==> config.mk <==
export PLATFORM = asap7
export DESIGN_NAME = neuron_argmax
export DESIGN_NICKNAME = d
export VERILOG_FILES = /design/src/rtl/neuron_argmax.sv
export SDC_FILE = /design/constraint.sdc
export NUM_CORES = 1
export LEC_CHECK = 0
export BUFFER_PORTS_ARGS = -buffer_cell BUFx2_ASAP7_75t_R
export CAP_MARGIN = 0
export CORE_UTILIZATION = 53
export CORNER = BC
export CTS_CLUSTER_SIZE = 12
export DETAILED_ROUTE_END_ITERATION = 7
export GPL_TIMING_DRIVEN = 0
export PLACE_DENSITY = 0.79
export SLEW_MARGIN = 20
export SYNTH_ARGS = -nofsm -noshare
export SYNTH_HDL_FRONTEND = slang
export SYNTH_SLANG_ARGS = --single-unit
==> constraint.sdc <==
# times in ps, capacitances in fF
create_clock -name clk -period 391 [get_ports clk]
set_clock_uncertainty 20 [all_clocks]
set_input_delay 19.55 -clock clk [delete_from_list [all_inputs] [get_ports clk]]
set_output_delay 19.55 -clock clk [all_outputs]
set_load 5 [all_outputs]
==> src/rtl/neuron_argmax.sv <==
// Sequential argmax over NUM_CLASSES signed 8.18 neuron scores: captures all
// scores once every neuron reports done, then scans one score per clock.
module neuron_argmax #(
  parameter int NUM_CLASSES  = 10,
  parameter int OUTPUT_WIDTH = 26,
  parameter int CLASS_WIDTH  = 4
) (
  input  logic                                clk,
  input  logic                                rst,
  input  logic [NUM_CLASSES*OUTPUT_WIDTH-1:0] IN_SCORES,
  input  logic [NUM_CLASSES-1:0]              IN_DONE,
  output logic [CLASS_WIDTH-1:0]              CLASS,
  output logic [OUTPUT_WIDTH-1:0]             MAX_SCORE,
  output logic                                busy,
  output logic                                done
);

  localparam logic [CLASS_WIDTH-1:0] LAST_IDX = CLASS_WIDTH'(NUM_CLASSES - 1);

  typedef enum logic [1:0] {IDLE, SCAN, DONE} state_t;

  state_t state_q, state_d;

  logic signed [OUTPUT_WIDTH-1:0] score_buf [NUM_CLASSES];
  logic signed [OUTPUT_WIDTH-1:0] best_q;
  logic signed [OUTPUT_WIDTH-1:0] cand;
  logic [CLASS_WIDTH-1:0]         best_idx_q;
  logic [CLASS_WIDTH-1:0]         idx_q;
  logic                           armed_q;
  logic                           all_done;
  logic                           capture;
  logic                           take;

  // armed_q demands a not-all-ones sample since the last capture (or reset),
  // so a level that stays high can never retrigger a computation.
  assign all_done = &IN_DONE;
  assign capture  = (state_q == IDLE) && all_done && armed_q;
  assign take     = cand > best_q;

  always_comb begin
    cand = '0;
    for (int k = 0; k < NUM_CLASSES; k++) begin
      if (idx_q == CLASS_WIDTH'(k)) cand = score_buf[k];
    end
  end

  always_ff @(posedge clk or negedge rst) begin
    if (!rst) state_q <= IDLE;
    else      state_q <= state_d;
  end

  always_comb begin
    state_d = state_q;
    case (state_q)
      IDLE: if (capture) state_d = (NUM_CLASSES == 1) ? DONE : SCAN;
      SCAN: if (idx_q == LAST_IDX) state_d = DONE;
      DONE: if (!all_done) state_d = IDLE;
      default: state_d = IDLE;
    endcase
  end

  always_ff @(posedge clk or negedge rst) begin
    if (!rst) begin
      for (int k = 0; k < NUM_CLASSES; k++) score_buf[k] <= '0;
      best_q     <= '0;
      best_idx_q <= '0;
      idx_q      <= '0;
      armed_q    <= 1'b0;
      CLASS      <= '0;
      MAX_SCORE  <= '0;
      busy       <= 1'b0;
      done       <= 1'b0;
    end else begin
      armed_q <= capture ? 1'b0 : (armed_q | ~all_done);
      if (capture) begin
        for (int k = 0; k < NUM_CLASSES; k++)
          score_buf[k] <= IN_SCORES[k*OUTPUT_WIDTH +: OUTPUT_WIDTH];
        best_q     <= IN_SCORES[0 +: OUTPUT_WIDTH];
        best_idx_q <= '0;
        idx_q      <= CLASS_WIDTH'(1);
        if (NUM_CLASSES == 1) begin
          CLASS     <= '0;
          MAX_SCORE <= IN_SCORES[0 +: OUTPUT_WIDTH];
          done      <= 1'b1;
          busy      <= 1'b0;
        end else begin
          busy <= 1'b1;
        end
      end else if (state_q == SCAN) begin
        if (take) begin
          best_q     <= cand;
          best_idx_q <= idx_q;
        end
        idx_q <= idx_q + CLASS_WIDTH'(1);
        // Final step folds its own comparison directly into the result.
        if (idx_q == LAST_IDX) begin
          CLASS     <= take ? idx_q : best_idx_q;
          MAX_SCORE <= take ? cand : best_q;
          done      <= 1'b1;
          busy      <= 1'b0;
        end
      end else if (state_q == DONE && !all_done) begin
        done <= 1'b0;
      end
    end
  end

endmodule

==> out/summary.txt, run 1 <==
Outcome = finished, violations left
Failing checks = hold timing, slew limit, setup timing
CP cell instances = INVx2 > BUFx4f > NAND2x1 > AOI21x1 > OR4x1 > XNOR2x2 > OR5x1 > OR3x1 > AO221x1 > AO21x2 > AND3x1 > BUFx6f > BUFx6f > AOI221x1
WHS Path Cells = 5
M4 wire length = 2560 um
Ports = 304
Worst Path Max Fanout = 10
# rows = 81
Internal Power = 3.21 mW
Synth area leader = DFFASRHQNx1
Fmax = 2.31 GHz
Die X-Extent = 24.1 um
Net switching power = 1.99 mW
Total gr overflow = 0
Starting Density = 53.7%
Initial drt markers = 1416
Area added between synthesis and finish = 58.1%
Placer congestion estimate = 0.685
Dpl hpwl = 6380 um
First-pass DRT Iterations = 5
Reg2Reg Depth = 14
Avg WL per Cell = 3.25 um
First-pass GRT wire length = 13400 um
Core ar. = 483 um^2
Nature of the critical path startpoint = flip-flop
Post-route cell area = 410 um^2
Period utilisation layout = 111%
Num CTS Buffers = 31
DP Area = 302 um^2
Multi-input logic area = 120 um^2
Nets@finish = 3930
Leakage = 260 nW
Unrepaired setup endpoints after global routing = true
Slowest cell on the critical path = DFFASRHQNx1
Clock share of power = 23.6%
Total power divided by cell area = 12700 mW/mm^2
H-Tree Depth = 1
Vias = 31.6k
Post-Syn Area = 259 um^2
Seq pwr share = 24.1%
Min-delay src = IN_SCORES[69]
Min cycle time layout = 433 ps
Drc violations = 0
Largest net degree at the start of global routing = 107
Reg-to-reg startpoint = idx_q[2]$_DFFE_PN0P_
Worst Path Arrival = 468 ps
CTS Root Cell = BUFx8
Die Y = 24.1 um
Final Max Slew Viols = 50
Fraction of layout cells with a size suffix above 1 = 53.5%
# Max-Cap Violations = 0
Min Hold Slack = -31.2 ps
Wirelength, routed = 12400 um
Synth unique cells = 49
Final WS setup = -42.4 ps
Vias per cell = 8.28
Post-synth top area share = 48.1%
Final hold violations = 149
Critical path endpoint category = flip-flop
Vias in the first global route = 22.8k
Hold crit path type = input port to flip-flop
Synth Warn # = 1
Top FF cell, synth = DFFASRHQNx1
IR drop worst, VDD = 8.88 mV
Seq cells post-synth = 329
Ys async rst share = 100%
Slew HR = -18.2%
Filler cells = 1208
Die area = 581 um^2
Top post-synthesis cells by area = DFFASRHQNx1 48%, AO21x1 11%, NOR2x1 8.5%
Port bufs = 303
Cell family with most CP delay = simple AND/OR/NAND/NOR gates
WS Path Type = flip-flop to flip-flop
Final setup violation count = 56
Highest Signal Layer = M7
Post-DRT Antenna Nets = 0
M3 wire len = 5760 um
Clk sink count = 329
CTS tree = done
Clk pin slew, worst setup/hold paths = 13 ps
Switching share of power = 38.3%
Register area share after synthesis = 48.1%
Combinational power share = 52.3%
Reg2reg end = best_q[14]$_DFFE_PN0P_
Crit path top cell by count = BUFx6f
# diodes = 0
Hold endpoint = score_buf[199]$_DFFE_PN0P_
GRT Total Usage = 18.7%
Worst-Margin Slew = 378 ps
Setup_tns = -1975 ps
Critical path buffers and inverters = 4
Longest Clk Path Bufs = 3
Wl on M2 = 2540 um
Later-pin clock latency in the skew report = 83 ps
Cells after Synth = 1746
Sequential Area = 125 um^2
Slowest cell delay on critical path = 57 ps
CP required = 426 ps
R2R Setup Slk = -42 ps
Mean Syn Cell Area = 0.148 um^2
## cell usage in the layout (no fill, tap or decap), drive strengths merged, types with 3 or more instances in the layout
cell type  count
BUF         1713
DFFASRHQN    329
TIEHI        329
AO21         324
NOR2         253
INV          117
OR3           65
AOI21         54
NAND2         53
AND2          52
OA21          39
OR4           39
OR2           33
AO221         33
AOI221        26
OAI21         23
AND3          22
OA211         21
XNOR2         16
AND4          16
OA22          15
OAI22         14
AO32          13
OR5           12
OA33           7
OA222          6
MAJ            6
AO22           5
AOI211         4
NOR3           3
AO211          3
## how the worst max path moves through the flow
stage,startpoint,endpoint,slack (ps),depth (start not counted)
5_1_grt,idx_q[2]$_DFFE_PN0P_,best_q[13]$_DFFE_PN0P_,-39,14
3_5_place_dp,idx_q[1]$_DFFE_PN0P_,best_q[13]$_DFFE_PN0P_,-69,15
3_3_place_gp,rst,score_buf[51]$_DFFE_PN0P_,-68,1
6_report,idx_q[2]$_DFFE_PN0P_,best_q[14]$_DFFE_PN0P_,-42,14
2_1_floorplan,idx_q[2]$_DFFE_PN0P_,best_q[19]$_DFFE_PN0P_,-12,14
4_1_cts,idx_q[1]$_DFFE_PN0P_,best_q[14]$_DFFE_PN0P_,-21,15
## cell type report
cell class	instances	area share, %
clock buffer	31	2.32
clock inverter	1	0.0249
sequential	329	30.4
buffer	130	3.59
tap	162	1.15
multi-input combinational	1169	29.4
tie	329	3.51
timing repair buffer	1552	28.3
inverter	116	1.27
## layer usage
metal / up-vias / track usage [%]
M7: - / 0.191
M6: 41 / 0.0736
M5: 139 / 6.63
M4: 1516 / 8.11
M3: 5370 / 38.5
M2: 15000 / 38.7
M1: 9585 / -
## power by group through the flow
stage | clock [mW] | sequential (mW) | combinational, mW
2_1_floorplan | 0 | 1.24 | 1.52
3_3_place_gp | 0 | 1.29 | 1.87
3_5_place_dp | 0 | 1.26 | 1.89
4_1_cts | 1.18 | 1.24 | 2.28
5_1_grt | 1.23 | 1.25 | 2.71
6_report | 1.23 | 1.25 | 2.72
## flip-flops by register name, summed over array words and instances, names as in the netlist, 2 cells and up
| signal | count |
|---|---|
| best_q | 26 |
| score_buf | 260 |
| CLASS | 4 |
| MAX_SCORE | 26 |
| idx_q | 4 |
| state_q | 2 |
| best_idx_q | 4 |
## logic make-up after synthesis
kind of cell    synth area share (%)
buf+inv                         6.02
other cells                   0.0169
compound gates                  25.2
flops                           48.1
xor+xnor                        1.00
simple gates                    19.4
fa+ha+maj                      0.304
## per-stage QoR
step | power [mW] | hold WS, ps | std cells | utilization, % | setup slack, ps
3_5_place_dp | 3.15 | 8.40 | 2542 | 62.5 | -69.3
2_1_floorplan | 2.77 | -17.4 | 2074 | - | -11.6
4_1_cts | 4.70 | -62.6 | 3152 | 74.3 | -20.6
6_report | 5.20 | -31.2 | 3819 | 84.8 | -42.4
3_3_place_gp | 3.16 | 14.3 | 2539 | 62.3 | -67.5
5_1_grt | 5.19 | -31.9 | 3819 | 84.8 | -38.7
## cells in the mapped netlist (2+ instances only)
master / count
AO211x2: 3
AND2x2: 52
AO22x1: 5
AO221x1: 33
OA22x2: 15
OAI22x1: 14
OR4x1: 38
AO222x2: 2
AO33x2: 2
INVx1: 114
NAND3x1: 2
OA222x2: 6
BUFx2: 109
AOI221x1: 26
AND5x1: 2
NAND2x1: 49
OR5x1: 12
NOR2x1: 252
OR3x1: 65
AO32x1: 13
BUFx4f: 2
OA21x2: 39
DFFASRHQNx1: 329
AO21x1: 323
AOI211x1: 4
XNOR2x2: 14
XNOR2x1: 2
AND4x1: 16
OA211x2: 21
AND3x1: 21
BUFx6f: 7
AO31x2: 2
BUFx3: 12
NAND2x2: 4
INVx2: 2
AOI21x1: 54
OA33x2: 7
OR2x2: 33
NOR3x1: 3
OAI21x1: 23
MAJx2: 6
## timing repair
item                       CTS  global route
gates cloned                 4             6
setup endpoints to repair   58            56
setup buffers               49            22
hold endpoints to repair   546           290
pin swaps                   27            21
hold buffers               526           639
## worst reg2reg max path, delay by kind of cell (launching register included)
family	cells	stage delay, ps
xor+xnor	1	23
flops	1	57
compound gates	4	86
simple gates	5	149
buf+inv	4	77
(Power assumes the default switching activity.)
==> run 2: changes to the inputs <==
--- a/config.mk
+++ b/config.mk
@@ -13,6 +13,7 @@
 export DETAILED_ROUTE_END_ITERATION = 7
 export GPL_TIMING_DRIVEN = 0
 export PLACE_DENSITY = 0.79
+export RECOVER_POWER = 25
 export SLEW_MARGIN = 20
 export SYNTH_ARGS = -nofsm -noshare
 export SYNTH_HDL_FRONTEND = slang
==> out/summary.txt, run 2 (synthesis results as in run 1) <==
Outcome = finished, violations left
Failing checks = hold timing, capacitance limit, slew limit, setup timing
Vias in the first global route = 22.8k (unchanged)
Place WS = -69.3 ps (unchanged)
R2R Setup Slk = -41 ps (+2 ps)
Nets@finish = 3930 (unchanged)
Final WS setup = -40.8 ps (+1.58 ps)
CTS tree = done
Period utilisation layout = 110% (-0.40 points)
Min Hold Slack = -32.7 ps (-1.52 ps)
GRT Total Usage = 18.7% (unchanged)
Commonest cells after routing, fill and taps aside = 1540 x BUFx2, 329 x DFFASRHQNx1, 329 x TIEHIx1
Vias per cell = 8.26 (-0.25%)
Later-pin clock latency in the skew report = 82 ps (about the same)
Nature of the critical path startpoint = flip-flop
CP required = 428 ps (+3 ps)
Slew HR = -60.0% (-42 points)
Dpl hpwl = 6380 um (unchanged)
GR Layer Usage M2 = 38.7% (unchanged)
Clk sink count = 329 (unchanged)
Unrepaired setup endpoints after global routing = true
Worst Path Arrival = 469 ps (about the same)
Reg2reg end = best_q[13]$_DFFE_PN0P_
Final Power = 5.20 mW (about the same)
Final Max Slew Viols = 107 (+110%)
IR drop worst, VDD = 8.89 mV (about the same)
# rows = 81 (unchanged)
Critical path endpoint category = flip-flop
Die area = 581 um^2 (unchanged)
Area added between synthesis and finish = 57.9%
Hold crit path type = input port to flip-flop
Most common cell after layout, fill and taps aside = BUFx2
Largest regs = score_buf: 260 flops, MAX_SCORE: 26 flops, best_q: 26 flops
Ports = 304 (unchanged)
Fraction of layout cells with a size suffix above 1 = 53.5% (unchanged)
Max FFs per register = 260 (unchanged)
Die Y = 24.1 um (unchanged)
Drc violations = 0 (unchanged)
First-pass GRT wire length = 13400 um (unchanged)
Wirelength, routed = 12400 um (about the same)
Wl on M2 = 2560 um (+0.63%)
Worst Path Max Fanout = 10 (unchanged)
Min-delay src = IN_SCORES[69]
Port bufs = 303 (unchanged)
Setup_tns = -1987 ps (-11.6 ps)
Worst-Margin Slew = 512 ps (+134 ps)
Final setup violation count = 56 (unchanged)
First-pass DRT Iterations = 5 (unchanged)
CTS Root Cell = BUFx8
GRT Max-Usage Layer = M2
M4 GRT Util = 8.11% (unchanged)
WS Path Type = flip-flop to flip-flop
Total gr overflow = 0 (unchanged)
Longest Clk Path Bufs = 3 (unchanged)
Min cycle time layout = 432 ps (-1.58 ps)
M3 usage in global routing = 38.5% (unchanged)
Die X-Extent = 24.1 um (unchanged)
Avg WL per Cell = 3.25 um (about the same)
# Max-Cap Violations = 1 (+1)
Critical Path Source = idx_q[2]$_DFFE_PN0P_
Filler cells = 1215 (+0.58%)
Leakage = 259 nW (-0.26%)
Vias = 31.5k (-0.25%)
Starting Density = 53.7% (unchanged)
M3 wire len = 5790 um (+0.59%)
Final hold violations = 156 (+4.7%)
Largest net degree at the start of global routing = 107 (unchanged)
Top reg by flops = score_buf
M4 wire length = 2530 um (-1.4%)
WHS Path Cells = 5 (unchanged)
Hold endpoint = score_buf[199]$_DFFE_PN0P_
Initial drt markers = 1287 (-9.1%)
Placer congestion estimate = 0.685 (unchanged)
Fmax = 2.32 GHz (+0.37%)
Core ar. = 483 um^2 (unchanged)
Num CTS Buffers = 31 (unchanged)
Total power divided by cell area = 12700 mW/mm^2 (+0.18%)
# diodes = 0 (unchanged)
Clk pin slew, worst setup/hold paths = 16 ps (+2 ps)
Reg2Reg Depth = 14 (unchanged)
Reg-to-reg startpoint = idx_q[2]$_DFFE_PN0P_
H-Tree Depth = 1 (unchanged)
Post-DRT Antenna Nets = 0 (unchanged)
run 2: how the worst max path moves through the flow:
stage / end / slack, ps
after floorplan: best_q[19]$_DFFE_PN0P_ / -12
after global placement: score_buf[51]$_DFFE_PN0P_ / -68
after detailed placement: best_q[13]$_DFFE_PN0P_ / -69
after CTS: best_q[14]$_DFFE_PN0P_ / -21
after global routing: best_q[13]$_DFFE_PN0P_ / -39
final: best_q[13]$_DFFE_PN0P_ / -41
run 2: where the power goes:
group | switching (mW) | internal, mW
Combinational | 1.37 | 1.34
Sequential | 0.0939 | 1.16
Clock | 0.527 | 0.699
Total | 1.99 | 3.21
run 2: critical path, stage by stage (launching register included):
cell and delay (ps):
DFFASRHQNx1 57, INVx2 16, BUFx4f 23, NAND2x1 28
AOI21x1 12, OR4x1 37, XNOR2x2 22, OR5x1 37
OR3x1 26, AO221x1 29, AO21x2 28, AND3x1 18
BUFx6f 16, BUFx6f 17, AOI221x1 12
run 2: metrics by stage:
step / cells / hold slack (ps) / utilization, % / instance area (um^2)
2_1_floorplan: 2074 / -17.4 / - / 274
6_report: 3819 / -32.7 / 84.7 / 409
3_5_place_dp: 2542 / 8.40 / 62.5 / 302
4_1_cts: 3152 / -62.6 / 74.3 / 359
5_1_grt: 3819 / -31.9 / 84.7 / 409
3_3_place_gp: 2539 / 14.3 / 62.3 / 301
run 2: final cells by class:
cell class	count	area, um^2	area share [%]
sequential	329	125	30.5
multi-input combinational	1169	120	29.4
timing repair buffer	1552	115	28.2
buffer	130	14.7	3.60
tie	329	14.4	3.52
clock buffer	31	9.51	2.32
inverter	116	5.21	1.27
tap	162	4.72	1.15
clock inverter	1	0.102	0.0249
run 2: per-layer routing:
| layer | up-vias | share of wire, % |
|---|---|---|
| M1 | 9585 | - |
| M2 | 14900 | 21 |
| M3 | 5417 | 47 |
| M4 | 1455 | 20 |
| M5 | 117 | 11 |
| M7 | - | 0.69 |
| M6 | 43 | 0.60 |
run 2: repair_timing:
item                                   4_1_cts  5_1_grt
setup endpoints to repair                   58       56
setup buffers                               49       22
hold buffers                               526      639
cloned                                       4        6
endpoints found under the hold margin      546      290
pin swaps                                   27       21
==> run 3: changes to the inputs <==
--- a/config.mk
+++ b/config.mk
@@ -7,12 +7,13 @@
 export LEC_CHECK = 0
 export BUFFER_PORTS_ARGS = -buffer_cell BUFx2_ASAP7_75t_R
 export CAP_MARGIN = 0
-export CORE_UTILIZATION = 53
+export CORE_MARGIN = 2
+export CORE_UTILIZATION = 58
 export CORNER = BC
 export CTS_CLUSTER_SIZE = 12
 export DETAILED_ROUTE_END_ITERATION = 7
 export GPL_TIMING_DRIVEN = 0
-export PLACE_DENSITY = 0.79
+export PLACE_DENSITY = 0.82
 export RECOVER_POWER = 25
 export SLEW_MARGIN = 20
 export SYNTH_ARGS = -nofsm -noshare
==> constraint.sdc (replaced) <==
# times in ps, capacitances in fF
create_clock -name clk -period 422 [get_ports clk]
set_clock_uncertainty 20 [all_clocks]
set_input_delay 21.1 -clock clk [delete_from_list [all_inputs] [get_ports clk]]
set_output_delay 21.1 -clock clk [all_outputs]
set_load 10 [all_outputs]
==> out/summary.txt, run 3 (synthesis results as in run 1) <==
DP Area = 301 um^2 (-0.25%)
Hold crit path type = input port to flip-flop
Die X-Extent = 25.1 um (+4.3%)
Wirelength, routed = 13000 um (+4.6%)
Wl on M2 = 2550 um (-0.20%)
Reg2reg end = best_q[14]$_DFFE_PN0P_
Slowest cell on the critical path = DFFASRHQNx1
Filler cells = 763 (-37%)
Critical Path Source = idx_q[2]$_DFFE_PN0P_
Vias per cell = 8.49 (+2.7%)
Placer congestion estimate = 0.654 (-4.5%)
Initial drt markers = 1415 (+9.9%)
Clk pin slew, worst setup/hold paths = 14 ps (about the same)
CP required = 464 ps (+35 ps)
Vias in the first global route = 22.8k (-0.092%)
Placed cells = 2534 (-0.31%)
Dpl hpwl = 6570 um (+3.1%)
Port bufs = 303 (unchanged)
Reg-to-reg startpoint = idx_q[2]$_DFFE_PN0P_
Vias = 32.3k (+2.5%)
Unrepaired setup endpoints after global routing = true
Nature of the critical path startpoint = flip-flop
Final Non-Filler Cells = 3812 (-0.18%)
GRT Total Usage = 17.9% (-0.80 points)
Area added between synthesis and finish = 55.5%
Slew HR = -33.9% (+26 points)
Clk sink count = 329 (unchanged)
Post-route cell area = 403 um^2 (-1.5%)
M4 wire length = 3040 um (+20%)
R2R Setup Slk = -18 ps (+23 ps)
Max FFs per register = 260 (unchanged)
Reg2Reg Depth = 14 (unchanged)
Num CTS Buffers = 39 (+26%)
IR drop worst, VDD = 6.92 mV (-22%)
WS Path Type = flip-flop to flip-flop
Ports = 304 (unchanged)
Nets@finish = 3904 (-0.66%)
Avg WL per Cell = 3.40 um (+4.8%)
Outcome = finished, violations left
Min-delay src = IN_SCORES[151]
Worst-Margin Slew = 428 ps (-83.5 ps)
Top reg by flops = score_buf
Slowest cell delay on critical path = 61 ps (+4 ps)
Failing checks = hold timing, capacitance limit, slew limit, setup timing
Later-pin clock latency in the skew report = 82 ps (about the same)
Commonest cells after routing, fill and taps aside = 1564 x BUFx2, 329 x DFFASRHQNx1, 329 x TIEHIx1
Die area = 632 um^2 (+8.7%)
CTS tree = done
Total gr overflow = 0 (unchanged)
# diodes = 0 (unchanged)
Core ar. = 438 um^2 (-9.4%)
Final WS setup = -18.1 ps (+22.8 ps)
Largest net degree at the start of global routing = 102 (-4.7%)
First-pass GRT wire length = 14000 um (+5.1%)
CTS Root Cell = BUFx4
Setup_tns = -670 ps (+1317 ps)
Place WS = -48.2 ps (+21.1 ps)
Min Hold Slack = -28.8 ps (+3.91 ps)
Worst Path Arrival = 482 ps (+13 ps)
First-pass DRT Iterations = 5 (unchanged)
Fmax = 2.27 GHz (-1.9%)
Post-DRT Antenna Nets = 0 (unchanged)
Sequential Area = 125 um^2 (unchanged)
Leakage = 250 nW (-3.7%)
# Max-Cap Violations = 2 (+1)
Longest Clk Path Bufs = 3 (unchanged)
Die Y = 25.1 um (+4.3%)
WHS Path Cells = 5 (unchanged)
Largest regs = score_buf: 260 flops, MAX_SCORE: 26 flops, best_q: 26 flops
M3 wire len = 5830 um (+0.55%)
# rows = 77 (-4.9%)
Most common cell after layout, fill and taps aside = BUFx2
Final hold violations = 139 (-11%)
Starting Density = 59.2% (+5.5 points)
H-Tree Depth = 2 (+1)
Fraction of layout cells with a size suffix above 1 = 53.4% (-0.18 points)
Drc violations = 0 (unchanged)
Final Max Slew Viols = 221 (+110%)
Final setup violation count = 56 (unchanged)
Total power divided by cell area = 11400 mW/mm^2 (-10%)
Period utilisation layout = 104% (-6.2 points)
Critical path endpoint category = flip-flop
Hold endpoint = score_buf[125]$_DFFE_PN0P_
CP cell instances = OR2x6 > OR3x1 > BUFx2 > OAI22x1 > OR4x1 > XNOR2x2 > OR5x1 > OR3x1 > AO221x1 > AO21x2 > AND3x4 > BUFx6f > BUFx6f > AOI221x1
Min cycle time layout = 440 ps (+8.21 ps)
Multi-input logic area = 120 um^2 (-0.33%)
Worst Path Max Fanout = 8 (-2)
==> run 3: cell types whose count changed in the layout (fill, tap and decap cells not counted), moves of 6 or more <==
cell	change
BUFx8	+38
BUFx16f	-29
BUFx2	+24
BUFx3	-18
BUFx12f	-10
BUFx6f	-10
AND2x2	+6
AND2x4	-6
==> run 3: worst max path at each step <==
stage               slack [ps]  cells after the start                         end
global route               -13                     17      best_q[19]$_DFFE_PN0P_
CTS                        0.1                     16        CLASS[0]$_DFFE_PN0P_
finish                     -18                     14      best_q[14]$_DFFE_PN0P_
floorplan                   10                     15      best_q[16]$_DFFE_PN0P_
global placement           -50                      1  score_buf[125]$_DFFE_PN0P_
detailed placement         -48                     15      best_q[10]$_DFFE_PN0P_
==> run 3: metrics by stage <==
| step | hold slack, ps | power (mW) | utilization, % |
|---|---|---|---|
| floorplan | -15.8 | 2.55 | - |
| global placement | 15.8 | 2.91 | 68.5 |
| detailed placement | 11.3 | 2.90 | 68.8 |
| CTS | -61.5 | 4.12 | 80.9 |
| global route | -29.1 | 4.58 | 92.1 |
| finish | -28.8 | 4.59 | 92.1 |
==> run 3: final cells by class <==
cell class | instances | area share, %
inverters | 116 | 1.28
clock inverters | 1 | 0.0181
tie cells | 329 | 3.57
repair buffers | 1518 | 27.7
clock buffers | 66 | 2.49
well taps | 154 | 1.11
multi-input cells | 1169 | 29.8
flip-flops and latches | 329 | 30.9
plain buffers | 130 | 3.15
==> run 3: timing repair <==
action / 4_1_cts / 5_1_grt
gates cloned: 4 / 3
hold buffers: 528 / 636
endpoints found under the hold margin: 519 / 290
resized for setup: 81 / 36
pin swaps: 15 / 13
setup endpoints to repair: 56 / 53
setup buffers: 22 / 19
==> run 3: critical path, delay by kind of cell (launching register included) <==
family,cells,cell delay [ps]
flip-flops,1,61
buffers and inverters,3,59
XOR/XNOR,1,29
AO/OA/AOI/OAI,4,83
AND/OR/NAND/NOR,6,161
==> run 3: per-layer routing <==
layer  GRT usage [%]  part of all wire, %  vias to the layer above
M7                 0                 0.42                        -
M6            0.0569                  1.0                       34
M5              8.42                   10                      187
M4              8.38                   23                     1549
M3              36.0                   45                     5889
M2              35.3                   20                    15100
M1                 -                    -                     9560
==> run 3: power breakdown <==
| group | switching [mW] | leakage, nW | internal, mW | total [mW] |
|---|---|---|---|---|
| logic | 1.25 | 200 | 1.10 | 2.35 |
| registers | 0.0890 | 40.9 | 1.08 | 1.17 |
| clock network | 0.480 | 8.57 | 0.598 | 1.08 |
| total | 1.82 | 250 | 2.77 | 4.59 |
